$ cat config.mk
export PLATFORM = ihp-sg13g2
export DESIGN_NAME = substitution_layer_serial_flat
export DESIGN_NICKNAME = d
export VERILOG_FILES = /design/src/rtl/substitution_layer_serial_if.sv /design/src/rtl/substitution_layer_serial.sv /design/src/flat_wrapper.sv
export SDC_FILE = /design/constraint.sdc
export NUM_CORES = 1
export LEC_CHECK = 0
export BUFFER_PORTS_ARGS = -buffer_cell sg13g2_buf_2
export CORE_ASPECT_RATIO = 0.9
export CORE_MARGIN = 20
export CORE_UTILIZATION = 50
export DETAILED_ROUTE_END_ITERATION = 12
export PLACE_DENSITY = 0.8
export SLEW_MARGIN = 0
export SYNTH_ARGS = -nofsm -noshare
export SYNTH_HDL_FRONTEND = slang
export SYNTH_SLANG_ARGS = --single-unit
$ cat constraint.sdc
create_clock -name i_clock -period 1.7 [get_ports i_clock]
set_input_delay 0 -clock i_clock [delete_from_list [all_inputs] [get_ports i_clock]]
set_output_delay 0 -clock i_clock [all_outputs]
set_load 0.02 [all_outputs]
$ cat src/rtl/substitution_layer_serial_if.sv
// Handshake/data bundle for substitution_layer_serial.
// i_abort exists only when SUBSTITUTION_LAYER_ABORT_EN is defined.
interface substitution_layer_serial_if;
   logic         i_start;
   logic [319:0] i_state;
`ifdef SUBSTITUTION_LAYER_ABORT_EN
   logic         i_abort;
`endif
   logic [319:0] o_state;
   logic         o_busy;
   logic         o_done;

`ifdef SUBSTITUTION_LAYER_ABORT_EN
   modport master (output i_start, i_state, i_abort, input o_state, o_busy, o_done);
   modport slave  (input i_start, i_state, i_abort, output o_state, o_busy, o_done);
`else
   modport master (output i_start, i_state, input o_state, o_busy, o_done);
   modport slave  (input i_start, i_state, output o_state, o_busy, o_done);
`endif
endinterface

$ cat src/rtl/substitution_layer_serial.sv
// Time-multiplexed ASCON substitution layer: SBOX_PER_CYCLE bit-sliced columns per clock.
// Optional abort input is enabled by defining SUBSTITUTION_LAYER_ABORT_EN.
module substitution_layer_sbox (
   input  logic [4:0] i_x,
   output logic [4:0] o_y
);
   always_comb begin
      o_y = 5'h00;
      case (i_x)
         5'h00: o_y = 5'h04;  5'h01: o_y = 5'h0b;  5'h02: o_y = 5'h1f;  5'h03: o_y = 5'h14;
         5'h04: o_y = 5'h1a;  5'h05: o_y = 5'h15;  5'h06: o_y = 5'h09;  5'h07: o_y = 5'h02;
         5'h08: o_y = 5'h1b;  5'h09: o_y = 5'h05;  5'h0a: o_y = 5'h08;  5'h0b: o_y = 5'h12;
         5'h0c: o_y = 5'h1d;  5'h0d: o_y = 5'h03;  5'h0e: o_y = 5'h06;  5'h0f: o_y = 5'h1c;
         5'h10: o_y = 5'h1e;  5'h11: o_y = 5'h13;  5'h12: o_y = 5'h07;  5'h13: o_y = 5'h0e;
         5'h14: o_y = 5'h00;  5'h15: o_y = 5'h0d;  5'h16: o_y = 5'h11;  5'h17: o_y = 5'h18;
         5'h18: o_y = 5'h10;  5'h19: o_y = 5'h0c;  5'h1a: o_y = 5'h01;  5'h1b: o_y = 5'h19;
         5'h1c: o_y = 5'h16;  5'h1d: o_y = 5'h0a;  5'h1e: o_y = 5'h0f;  5'h1f: o_y = 5'h17;
         default: o_y = 5'h00;
      endcase
   end
endmodule

module substitution_layer_serial #(
   parameter int SBOX_PER_CYCLE = 8
) (
   input  logic                        i_clock,
   input  logic                        i_reset,
   substitution_layer_serial_if.slave  bus
);
   localparam int NUM_STEPS = 64 / SBOX_PER_CYCLE;
   localparam int CNT_W     = (NUM_STEPS > 1) ? $clog2(NUM_STEPS) : 1;
   localparam logic [CNT_W-1:0] LAST_CNT = CNT_W'(NUM_STEPS - 1);

   if (SBOX_PER_CYCLE != 1 && SBOX_PER_CYCLE != 2 && SBOX_PER_CYCLE != 4 &&
       SBOX_PER_CYCLE != 8 && SBOX_PER_CYCLE != 16 && SBOX_PER_CYCLE != 32 &&
       SBOX_PER_CYCLE != 64) begin : g_bad_param
      $error("SBOX_PER_CYCLE must be a power of two between 1 and 64");
   end

   typedef enum logic [1:0] {IDLE, RUN, DONE} state_e;

   state_e             fsm_q, fsm_d;
   logic [CNT_W-1:0]   cnt_q, cnt_d;
   logic [319:0]       state_q, state_d;

   logic [63:0]        x_q [5];
   logic [63:0]        x_d [5];
   logic [6:0]         base;
   logic [5:0]         col    [SBOX_PER_CYCLE];
   logic [4:0]         sb_in  [SBOX_PER_CYCLE];
   logic [4:0]         sb_out [SBOX_PER_CYCLE];

   // Gather the column slice selected by the step counter; x0 lands on sbox bit 4.
   always_comb begin
      x_q[0] = state_q[319:256];
      x_q[1] = state_q[255:192];
      x_q[2] = state_q[191:128];
      x_q[3] = state_q[127:64];
      x_q[4] = state_q[63:0];
      base   = 7'(cnt_q) * 7'(SBOX_PER_CYCLE);
      for (int k = 0; k < SBOX_PER_CYCLE; k++) begin
         col[k]   = 6'(base + 7'(k));
         sb_in[k] = {x_q[0][col[k]], x_q[1][col[k]], x_q[2][col[k]],
                     x_q[3][col[k]], x_q[4][col[k]]};
      end
   end

   for (genvar k = 0; k < SBOX_PER_CYCLE; k++) begin : g_sbox
      substitution_layer_sbox u_sbox (
         .i_x (sb_in[k]),
         .o_y (sb_out[k])
      );
   end

   always_comb begin
      fsm_d   = fsm_q;
      cnt_d   = cnt_q;
      state_d = state_q;
      x_d     = x_q;
      case (fsm_q)
         IDLE: begin
            if (bus.i_start) begin
               state_d = bus.i_state;
               cnt_d   = '0;
               fsm_d   = RUN;
            end
         end
         RUN: begin
            for (int k = 0; k < SBOX_PER_CYCLE; k++) begin
               {x_d[0][col[k]], x_d[1][col[k]], x_d[2][col[k]],
                x_d[3][col[k]], x_d[4][col[k]]} = sb_out[k];
            end
            state_d = {x_d[0], x_d[1], x_d[2], x_d[3], x_d[4]};
            if (cnt_q == LAST_CNT) begin
               fsm_d = DONE;
               cnt_d = '0;
            end else begin
               cnt_d = cnt_q + CNT_W'(1);
            end
         end
         DONE: begin
            if (bus.i_start) begin
               state_d = bus.i_state;
               cnt_d   = '0;
               fsm_d   = RUN;
            end else begin
               fsm_d = IDLE;
            end
         end
         default: fsm_d = IDLE;
      endcase
`ifdef SUBSTITUTION_LAYER_ABORT_EN
      // Abort keeps whatever columns were already substituted.
      if (bus.i_abort && fsm_q != IDLE) begin
         fsm_d   = IDLE;
         cnt_d   = '0;
         state_d = state_q;
      end
`endif
   end

   always_ff @(posedge i_clock) begin
      if (i_reset) begin
         fsm_q   <= IDLE;
         cnt_q   <= '0;
         state_q <= '0;
      end else begin
         fsm_q   <= fsm_d;
         cnt_q   <= cnt_d;
         state_q <= state_d;
      end
   end

   assign bus.o_state = state_q;
   assign bus.o_busy  = (fsm_q == RUN);
   assign bus.o_done  = (fsm_q == DONE);
endmodule
$ cat src/flat_wrapper.sv
// flat-port wrapper written by rule: the top's interface ports become plain ports
module substitution_layer_serial_flat 
#(
   parameter int SBOX_PER_CYCLE = 8
)
  (i_clock, i_reset, bus_i_start, bus_i_state, bus_o_state, bus_o_busy, bus_o_done);
  substitution_layer_serial_if bus_i ();
  input  logic i_clock;
  input  logic i_reset;
  input wire logic [$bits(bus_i.i_start)-1:0] bus_i_start;
  input wire logic [$bits(bus_i.i_state)-1:0] bus_i_state;
  output wire logic [$bits(bus_i.o_state)-1:0] bus_o_state;
  output wire logic [$bits(bus_i.o_busy)-1:0] bus_o_busy;
  output wire logic [$bits(bus_i.o_done)-1:0] bus_o_done;
  assign bus_i.i_start = bus_i_start;
  assign bus_i.i_state = bus_i_state;
  assign bus_o_state = bus_i.o_state;
  assign bus_o_busy = bus_i.o_busy;
  assign bus_o_done = bus_i.o_done;
  substitution_layer_serial #(.SBOX_PER_CYCLE(SBOX_PER_CYCLE)) u_core (.i_clock(i_clock), .i_reset(i_reset), .bus(bus_i));
endmodule
==> flow_metrics.tcl, run 1 <==
set metrics [dict create \
    hold-path-cell-count 4 \
    critPathKind "flip-flop to flip-flop" \
    cp.arrival_ps 2210 \
    finalCritPeriodShare_pct 121 \
    synth.avg_cell_area_sq_um 16.1 \
    cts_tree "done" \
    die_x_microns 334 \
    endpoint_kind "flip-flop" \
    setup_viol 320 \
    ir_drop_mv 22.7 \
    ioPinCount 645 \
    clock-sinks 325 \
    grt_pass1_vias 27200 \
    metal2_usage_pct 51.5 \
    clk_pin_slew_worst_paths_ps 30 \
    p_sw_share_pct 27.0 \
    grt.metal3_usage_pct 30.3 \
    die_area_sq_um 102000 \
    die-height_microns 304 \
    min_from "bus_i_state[79]" \
    drtIter0Drc 4132 \
    synth_cell_types 36 \
    synth_area_leader_cell "dfrbpq_1" \
    period_needed_ps 2050 \
    p_leak_nw 1640 \
    tightest_slew_ps 350 \
    p_int_mw 19.9 \
    p_switching_mw 7.37 \
    nNetsFinal 4434 \
    power.density_nw_per_um2 441 \
    num_antenna_cells 0 \
    wl_per_cell_microns 44.2 \
    combPwrFrac_pct 30.2 \
    r2r_slack_ps -350 \
    syn_inst 2407 \
    seq_area_frac_synth_pct 41.0 \
    drc_errors 0 \
    final_layout_size_suffix_gt1_share_pct 33.7 \
    worstPathRequired_ps 1850 \
    r2r_end "u_core.bus.o_state[222]" \
    holdWs_ps 32.8 \
    cts_inserted_buffers 50 \
    postRouteWirelength_microns 182000 \
    drv_fanout 0 \
    num_tap_cells 0 \
    cts_root_buf "buf_16" \
    fmax_mhz 487 \
    worstPathMaxFanout 8 \
    hold_class "primary input to flip-flop" \
    p_seq_share_pct 42.0 \
    ys_warn_count 1 \
    timing.rr.start "u_core.cnt_q[0]" \
    setup_slack_ps -354 \
    initial_core_util_pct 50.8 \
    grt.busiest_layer "Metal2" \
    fin_skew_ps 14.3 \
    area_growth_pct 59.5 \
    portBuffers 644 \
    max_cap_viol_count 0 \
    power_mw 27.3 \
    antenna_left 0 \
    hpwl_microns 118000 \
    worstRegToRegCells 15 \
    grt_pass1_wl_microns 244000 \
    grt-ovfl-total 0 \
    synth_top_area_share_pct 41.0 \
    grt_max_degree 9 \
    row_count 69 \
    grt_setup_unrepaired "yes" \
    via_per_inst 7.26 \
    critPathLaunchType "flip-flop" \
    violations "negative setup slack" \
    via_count 29900 \
    firstDrtPassIters 5 \
    grt_antenna_before_repair 0 \
    gp_congestion 0.628 \
    setup_tns_ps -60450 \
    clkLatencyLatePin_ps 290 \
    synthTopCellsByArea "dfrbpq_1 (41%), a22oi_1 (8.5%), mux2_1 (6.6%)" \
    hold_viol 0 \
    grtUsagemetal4_pct 7.02 \
    status "finished, violations left" \
    yosys_register_bits 325 \
    syn_area_sq_um 38800 \
    core_area_sq_um 76500 \
    slew_viol_final 0 \
    maxSlewHeadroom_pct 86.0 \
    clkPwrFrac_pct 27.8 \
    holdPathEnd "u_core.bus.o_state[79]" \
    cts_max_level 3 \
    grt.total_usage_pct 21.6 \
    clockBufferDepth 3 \
]
[layout by cell type (no fill, tap or decap), drive strengths merged, types with 31 or more instances in the layout]
| cell type | count |
|---|---|
| nand2 | 224 |
| a221oi | 45 |
| nand3 | 148 |
| nor2 | 31 |
| tiehi | 325 |
| o21ai | 164 |
| a21oi | 234 |
| or2 | 102 |
| a22oi | 306 |
| nor2b | 34 |
| mux2 | 141 |
| buf | 1447 |
| nand3b | 38 |
| xnor2 | 41 |
| mux4 | 41 |
| dlygate4sd3 | 278 |
| dfrbpq | 325 |
| and2 | 62 |
[flip-flops by register name (all words and copies together) (netlist names)]
| register | cells |
|---|---|
| u_core.bus.o_state | 320 |
| u_core.cnt_q | 3 |
| u_core.fsm_q | 2 |
[stage by stage]
stage                     area, sq um  setup WS, ps  utilization (%)  std cells
after global placement          50800          -261             66.4       3645
after CTS                       60500          -185             79.1       4066
after detailed placement        50800          -279             66.4       3645
after floorplan                 41200          30.3                -       2731
final                           61900          -354             81.0       4117
after global routing            61900          -405             81.0       4117
[cells by family (layout without fill, tap and decap cells)]
logic type      after synthesis  count (layout)  share of synthesized area (%)
compound gates              765             765                           20.2
simple gates                719             719                           16.5
buf+inv                     359            1745                           9.59
flops                       325             325                           41.0
mux                         182             182                           10.6
xor+xnor                     56              56                           2.09
other cells                   1             325                         0.0187
[worst max-delay path: stages (launching register included)]
cell and delay [ps]:
dfrbpq_2 210, buf_8 100, buf_16 80, buf_8 80, buf_16 70, buf_8 70, nor2b_1 110, mux4_1 220
or3_1 150, buf_1 120, buf_1 100, nand3_1 140, nand3_1 110, buf_8 110, nand3_1 130, a21oi_2 100
[worst max path at each step]
stage               startpoint                      end  cells past startpoint
2_1_floorplan  u_core.cnt_q[1]  u_core.bus.o_state[234]                     12
3_3_place_gp   u_core.cnt_q[2]  u_core.bus.o_state[296]                     12
3_5_place_dp   u_core.cnt_q[0]  u_core.bus.o_state[178]                     11
4_1_cts        u_core.cnt_q[0]  u_core.bus.o_state[296]                     13
5_1_grt        u_core.cnt_q[0]  u_core.bus.o_state[273]                     12
6_report       u_core.cnt_q[0]  u_core.bus.o_state[222]                     15
[timing repair]
item / CTS / global route
hold buffers: 278 / 0
setup endpoints to repair: 320 / 320
setup buffers: 90 / 63
gates resized for setup: 298 / 173
pin swaps: 190 / 147
endpoints found under the hold margin: 279 / 0
[area by class of cell]
class                      count  area, sq um
timing repair buffer        1667        20600
multi-input combinational   1722        20300
sequential                   325        15900
fill                        2500        14600
clock buffer                  58         2610
tie                          325         2360
inverter                      20          129
[power groups by stage]
stage	Sequential (mW)	Combinational, mW	Clock [mW]
2_1_floorplan	11.6	3.12	0
3_3_place_gp	11.5	6.10	0
3_5_place_dp	11.5	6.25	0
4_1_cts	11.4	7.30	7.37
5_1_grt	11.5	8.49	7.74
6_report	11.5	8.24	7.60
[synthesized netlist by cell type]
cell	number
nor2b_1	34
nand2_2	8
a22oi_1	306
inv_1	18
nor4_1	3
buf_16	12
inv_4	1
nand2b_1	24
mux2_1	141
buf_1	179
nor2_1	31
mux4_1	41
a21o_1	16
a21oi_1	223
o21ai_1	164
xor2_1	15
nor4_2	2
inv_2	1
and4_1	1
xnor2_1	41
dfrbpq_1	325
buf_8	22
nand4_1	1
nand3_1	148
a221oi_1	45
nor3_1	12
nand2_1	216
and3_1	9
nand3b_1	38
a21oi_2	11
tiehi	1
buf_2	107
and2_1	62
or2_1	102
buf_4	19
or3_1	28
[layer usage]
| layer | part of all wire, % | routed length [microns] |
|---|---|---|
| Metal5 | 0.92 | 1680 |
| Metal3 | 39 | 71100 |
| Metal4 | 18 | 32700 |
| Metal2 | 42 | 76600 |
Power figures use the tool's default switching activity.
==> inputs of run 2 (changes only) <==
--- a/config.mk
+++ b/config.mk
@@ -8,10 +8,11 @@
 export BUFFER_PORTS_ARGS = -buffer_cell sg13g2_buf_2
 export CORE_ASPECT_RATIO = 0.9
 export CORE_MARGIN = 20
-export CORE_UTILIZATION = 50
+export CORE_UTILIZATION = 49
 export DETAILED_ROUTE_END_ITERATION = 12
-export PLACE_DENSITY = 0.8
+export PLACE_DENSITY = 0.78
 export SLEW_MARGIN = 0
 export SYNTH_ARGS = -nofsm -noshare
 export SYNTH_HDL_FRONTEND = slang
+export SYNTH_HIERARCHICAL = 1
 export SYNTH_SLANG_ARGS = --single-unit
==> flow_metrics.tcl, run 2 <==
set metrics [dict create \
    placed_cells 3397 \
    worstPathMaxFanout 8 \
    core_area_sq_um 76700 \
    synth_area_leader_cell "dfrbpq_1" \
    seq_area_frac_synth_pct 41.7 \
    status "finished, violations left" \
    gp_congestion 0.633 \
    setup_slack_ps -543 \
    nNetsFinal 4219 \
    num_antenna_cells 0 \
    yosys_register_bits 325 \
    period_needed_ps 2240 \
    timing.rr.start "u_core/cnt_q[1]" \
    min_from "bus_i_state[88]" \
    holdWs_ps 95.8 \
    drtIter0Drc 4263 \
    via_per_inst 7.55 \
    max_cap_viol_count 0 \
    syn_inst 2102 \
    portBuffers 644 \
    die-height_microns 305 \
    clockBufferDepth 3 \
    power.density_nw_per_um2 466 \
    finalCritPeriodShare_pct 132 \
    syn_area_sq_um 38200 \
    die_area_sq_um 102000 \
    via_count 29400 \
    num_tap_cells 0 \
    ys_warn_count 12 \
    cp.arrival_ps 2360 \
    endpoint_kind "flip-flop" \
    worstPathRequired_ps 1820 \
    largest_reg_flops 320 \
    antenna_left 0 \
    grt_setup_unrepaired "yes" \
    clock-sinks 325 \
    p_leak_nw 1790 \
    cts_tree "done" \
    setup_viol 320 \
    firstDrtPassIters 8 \
    postRouteWirelength_microns 183000 \
    grt_antenna_before_repair 0 \
    drc_errors 0 \
    tightest_slew_ps 373 \
    layout_commonest_cell "buf_2" \
    hold_viol 0 \
    die_x_microns 334 \
    ioPinCount 645 \
    violations "negative setup slack" \
    startpoint "u_core/cnt_q[1]" \
    clkLatencyLatePin_ps 290 \
    hpwl_microns 127000 \
    initial_core_util_pct 49.8 \
    row_count 69 \
    ir_drop_mv 18.4 \
    grt_pass1_vias 26300 \
    fmax_mhz 446 \
    fin_skew_ps 9.51 \
    area_growth_pct 54.6 \
    final_layout_size_suffix_gt1_share_pct 31.0 \
    cts_max_level 3 \
    critPathKind "flip-flop to flip-flop" \
    num-fill-cells 2741 \
    wl_per_cell_microns 46.9 \
    grt-ovfl-total 0 \
    grt_max_degree 9 \
    grt_pass1_wl_microns 244000 \
    stdcell_count 3902 \
    cts_root_buf "buf_16" \
    yosys-top-cells-count "a22oi_1 (341), nor2_1 (338), a221oi_1 (337)" \
    slew_viol_final 0 \
    synthTopCellsByArea "dfrbpq_1 (42%), a221oi_1 (13%), a22oi_1 (9.7%)" \
    grt.total_usage_pct 21.8 \
    critPathLaunchType "flip-flop" \
    maxSlewHeadroom_pct 85.1 \
    synth.avg_cell_area_sq_um 18.2 \
    drv_fanout 0 \
    clk_pin_slew_worst_paths_ps 30 \
    synth_top_area_share_pct 41.7 \
    layout.cells.most_common_list "buf_2 (773), buf_1 (380), a22oi_1 (341)" \
    hold_class "primary input to flip-flop" \
    post-synth-top-count-cell "a22oi_1" \
    cts_inserted_buffers 50 \
    ys.flop_type "dfrbpq_1" \
    synth_cell_types 40 \
]
==> run 2: changes by cell type after synthesis, sizes merged, moves of 76 or more <==
cell,delta
a221oi,+292
mux2,-76
nor2,+310
nand3,-137
nand2,-181
a21oi,-181
o21ai,-104
or2,-80
==> run 2: report_power, final <==
group / total [mW] / switching, mW / internal [mW]
logic: 8.22 / 4.40 / 3.82
registers: 11.8 / 0.555 / 11.2
clock network: 7.57 / 2.65 / 4.92
total: 27.5 / 7.61 / 19.9
==> run 2: worst max-delay path, cell delays in order (launching register included) <==
cell and delay [ps]:
dfrbpq_2 250, buf_8 120, buf_16 80, buf_2 90, mux4_1 240, mux2_1 160, buf_2 120, xor2_1 190
xnor2_1 340, buf_8 190, a22oi_1 80, a221oi_1 210
==> run 2: final cells by class <==
type	count	area, sq um	share of cell area [%]
Clock buffer	58	2610	4.41
Inverter	6	63.5	0.107
Multi-Input combinational cell	1456	17000	28.8
Sequential cell	325	15900	26.9
Tie cell	325	2360	3.99
Timing Repair Buffer	1732	21100	35.8
==> run 2: routing by layer <==
layer | share of wire, % | wire [microns] | track usage (%)
Metal2 | 40 | 73700 | 51.3
Metal3 | 41 | 74700 | 32.5
Metal4 | 17 | 31800 | 5.54
Metal5 | 1.5 | 2750 | 0.401
==> run 2: logic make-up (layout without fill, tap and decap cells) <==
family	count (synthesis)	in the layout	share of synthesized area (%)
AOI/OAI and AO/OA	796	796	25.3
xor gates and xnor gates	65	65	2.47
buffers and inverters	320	1796	14.7
DFF	325	325	41.7
muxes	85	85	5.08
other	1	325	0.0190
and+or+nand+nor	510	510	10.8
==> run 2: final timing paths <==
path	endpoint	slack, ps	cells past startpoint
worst max-delay path	u_core/bus.o_state[177]	-540	11
worst min-delay path	u_core/bus.o_state[88]	100	3
worst max register to register	u_core/bus.o_state[177]	-540	11
worst min register to register	u_core/bus.o_state[191]	360	2
==> run 2: repair_timing <==
item	CTS	global route
hold buffers	320	0
gates resized for setup	107	119
hold endpoints to repair	320	0
setup buffers	55	83
endpoints found under the setup margin	320	320
pin swaps	139	171
==> run 2: per-stage QoR <==
step                area [sq um]  setup TNS, ps  util, %  power (mW)  worst slack [ps]
finish                     59100        -118680     77.0        27.5              -543
global route               59100        -143210     77.0        27.9              -604
floorplan                  41000          -2050        -        15.5             -87.0
global placement           48800         -91230     63.6        18.0              -462
CTS                        57700         -91080     75.2        26.4              -400
detailed placement         48800        -143510     63.6        18.2              -707
==> inputs of run 3 (changes only) <==
--- a/config.mk
+++ b/config.mk
@@ -9,8 +9,10 @@
 export CORE_ASPECT_RATIO = 0.9
 export CORE_MARGIN = 20
 export CORE_UTILIZATION = 49
+export CTS_CLUSTER_DIAMETER = 30
 export DETAILED_ROUTE_END_ITERATION = 12
-export PLACE_DENSITY = 0.78
+export MAX_ROUTING_LAYER = Metal4
+export PLACE_DENSITY_LB_ADDON = 0.1
 export SLEW_MARGIN = 0
 export SYNTH_ARGS = -nofsm -noshare
 export SYNTH_HDL_FRONTEND = slang
==> flow_metrics.tcl, run 3 (synthesis results as in run 2) <==
set metrics [dict create \
    wl_metal4_microns 20000 \
    grt.metal3_usage_pct 33.3 \
    hold_class "primary input to flip-flop" \
    portBuffers 644 \
    clock-sinks 325 \
    hpwl_microns 124000 \
    grt_max_degree 17 \
    power.density_nw_per_um2 576 \
    metal2_usage_pct 48.1 \
    drc_errors 0 \
    holdWs_ps 269 \
    die-height_microns 305 \
    cts_tree "done" \
    area_growth_pct 61.6 \
    p_switching_mw 8.82 \
    num_antenna_cells 0 \
    status "finished, violations left" \
    finalCritPeriodShare_pct 126 \
    min_from "bus_i_state[200]" \
    postRouteWirelength_microns 168000 \
    grt_antenna_before_repair 0 \
    hold-path-cell-count 4 \
    core_area_sq_um 76700 \
    timing.rr.start "u_core/cnt_q[1]" \
    die_area_sq_um 102000 \
    num_tap_cells 0 \
    fin_skew_ps 15.4 \
    p_seq_share_pct 33.1 \
    maxSlewHeadroom_pct 85.9 \
    setup_viol 320 \
    worstPathMaxFanout 6 \
    tightest_slew_ps 352 \
    slew_viol_final 0 \
    p_sw_share_pct 24.8 \
    max_cap_viol_count 0 \
    via_per_inst 6.86 \
    fmax_mhz 467 \
    setup_slack_ps -440 \
    critPathLaunchType "flip-flop" \
    layout.cells.most_common_list "buf_2 (752), buf_1 (403), a22oi_1 (341)" \
    period_needed_ps 2140 \
    drv_fanout 1 \
    r2r_end "u_core/bus.o_state[98]" \
    largest_reg_flops 320 \
    row_count 69 \
    wl_per_cell_microns 42.0 \
    holdPathEnd "u_core/bus.o_state[200]" \
    clk_pin_slew_worst_paths_ps 20 \
    combPwrFrac_pct 22.2 \
    antenna_left 0 \
    grtUsagemetal4_pct 2.57 \
    initial_core_util_pct 49.8 \
    violations "max-fanout violations, negative setup slack" \
    drtIter0Drc 3621 \
    firstDrtPassIters 5 \
    die_x_microns 334 \
    gp_congestion 0.794 \
    wl_metal2_microns 71800 \
    worstRegToRegCells 16 \
    startpoint "u_core/cnt_q[1]" \
    worstPathRequired_ps 1870 \
    final_layout_size_suffix_gt1_share_pct 31.1 \
    ir_drop_mv 20.0 \
    p_int_mw 26.8 \
    grt_pass1_wl_microns 233000 \
    via_count 27400 \
    critPathKind "flip-flop to flip-flop" \
    cp.arrival_ps 2320 \
    clockBufferDepth 3 \
    power_mw 35.6 \
    endpoint_kind "flip-flop" \
    grt_pass1_vias 26300 \
    grt.busiest_layer "Metal2" \
    layout_commonest_cell "buf_2" \
    wl_metal3_microns 76300 \
    cts_root_buf "buf_16" \
    grt_setup_unrepaired "yes" \
    clkPwrFrac_pct 44.7 \
    grt.total_usage_pct 28.4 \
    r2r_slack_ps -440 \
    hold_viol 0 \
    nNetsFinal 4239 \
    p_leak_nw 1650 \
    ioPinCount 645 \
    grt-ovfl-total 0 \
    clkLatencyLatePin_ps 340 \
    cts_inserted_buffers 122 \
    cts_max_level 4 \
]
-- run 3: cell types whose count changed in the layout (fill, tap and decap cells not counted), moves of 12 or more --
cell    change
buf_16     +64
inv_1      +36
buf_1      +23
inv_2      +23
buf_2      -21
buf_4      -21
buf_8      -12
-- run 3: per-layer routing --
layer	vias to the layer above	share of wire [%]
Metal1	11800	-
Metal2	13000	43
Metal3	2559	45
Metal4	0	12
Metal5	-	0
-- run 3: repair_timing --
action | CTS | global route
pin swaps | 286 | 113
gates resized for setup | 142 | 55
hold buffers | 322 | 0
endpoints found under the setup margin | 320 | 321
endpoints found under the hold margin | 321 | 0
setup buffers | 82 | 35
-- run 3: cell type report --
class	instances	area (sq um)
timing repair buffer	1680	19800
multi-input combinational	1456	17000
sequential	325	15900
fill	2805	14900
clock buffer	145	6230
tie	325	2360
clock inverter	61	392
inverter	6	56.2
-- run 3: how the worst max path moves through the flow --
stage                                    to  slack (ps)  cells past startpoint
floorplan           u_core/bus.o_state[112]         -90                     14
global placement     u_core/bus.o_state[76]        -430                     11
detailed placement  u_core/bus.o_state[124]        -510                     11
CTS                 u_core/bus.o_state[196]        -350                     13
global route        u_core/bus.o_state[156]        -530                     14
finish               u_core/bus.o_state[98]        -440                     16
-- run 3: stage by stage --
step / cells / cell area (sq um) / worst slack, ps / TNS, ps / utilization, %
2_1_floorplan: 2426 / 41000 / -87.0 / -2050 / -
3_3_place_gp: 3359 / 47600 / -434 / -72310 / 62.0
3_5_place_dp: 3359 / 47600 / -510 / -83780 / 62.0
4_1_cts: 3968 / 61200 / -346 / -65820 / 79.7
5_1_grt: 3998 / 61800 / -532 / -127260 / 80.5
6_report: 3998 / 61800 / -440 / -93530 / 80.5
-- run 3: power by group through the flow --
stage | sequential (mW) | clock (mW) | combinational, mW
3_5_place_dp | 11.8 | 0 | 6.29
6_report | 11.8 | 15.9 | 7.91
4_1_cts | 11.7 | 15.8 | 7.32
2_1_floorplan | 11.9 | 0 | 3.59
3_3_place_gp | 11.8 | 0 | 6.21
5_1_grt | 11.8 | 16.2 | 8.23
-- run 3: worst max-delay path, stage by stage (launching register included) --
cell and delay [ps]:
dfrbpq_2 230, buf_8 120, nor2b_2 100, buf_8 90, buf_2 80, a22oi_1 80
nand2b_1 90, nand4_1 230, buf_8 150, buf_2 80, nor2b_2 60, nor3_2 50
xnor2_1 140, buf_8 140, buf_8 70, a22oi_1 60, a221oi_1 190
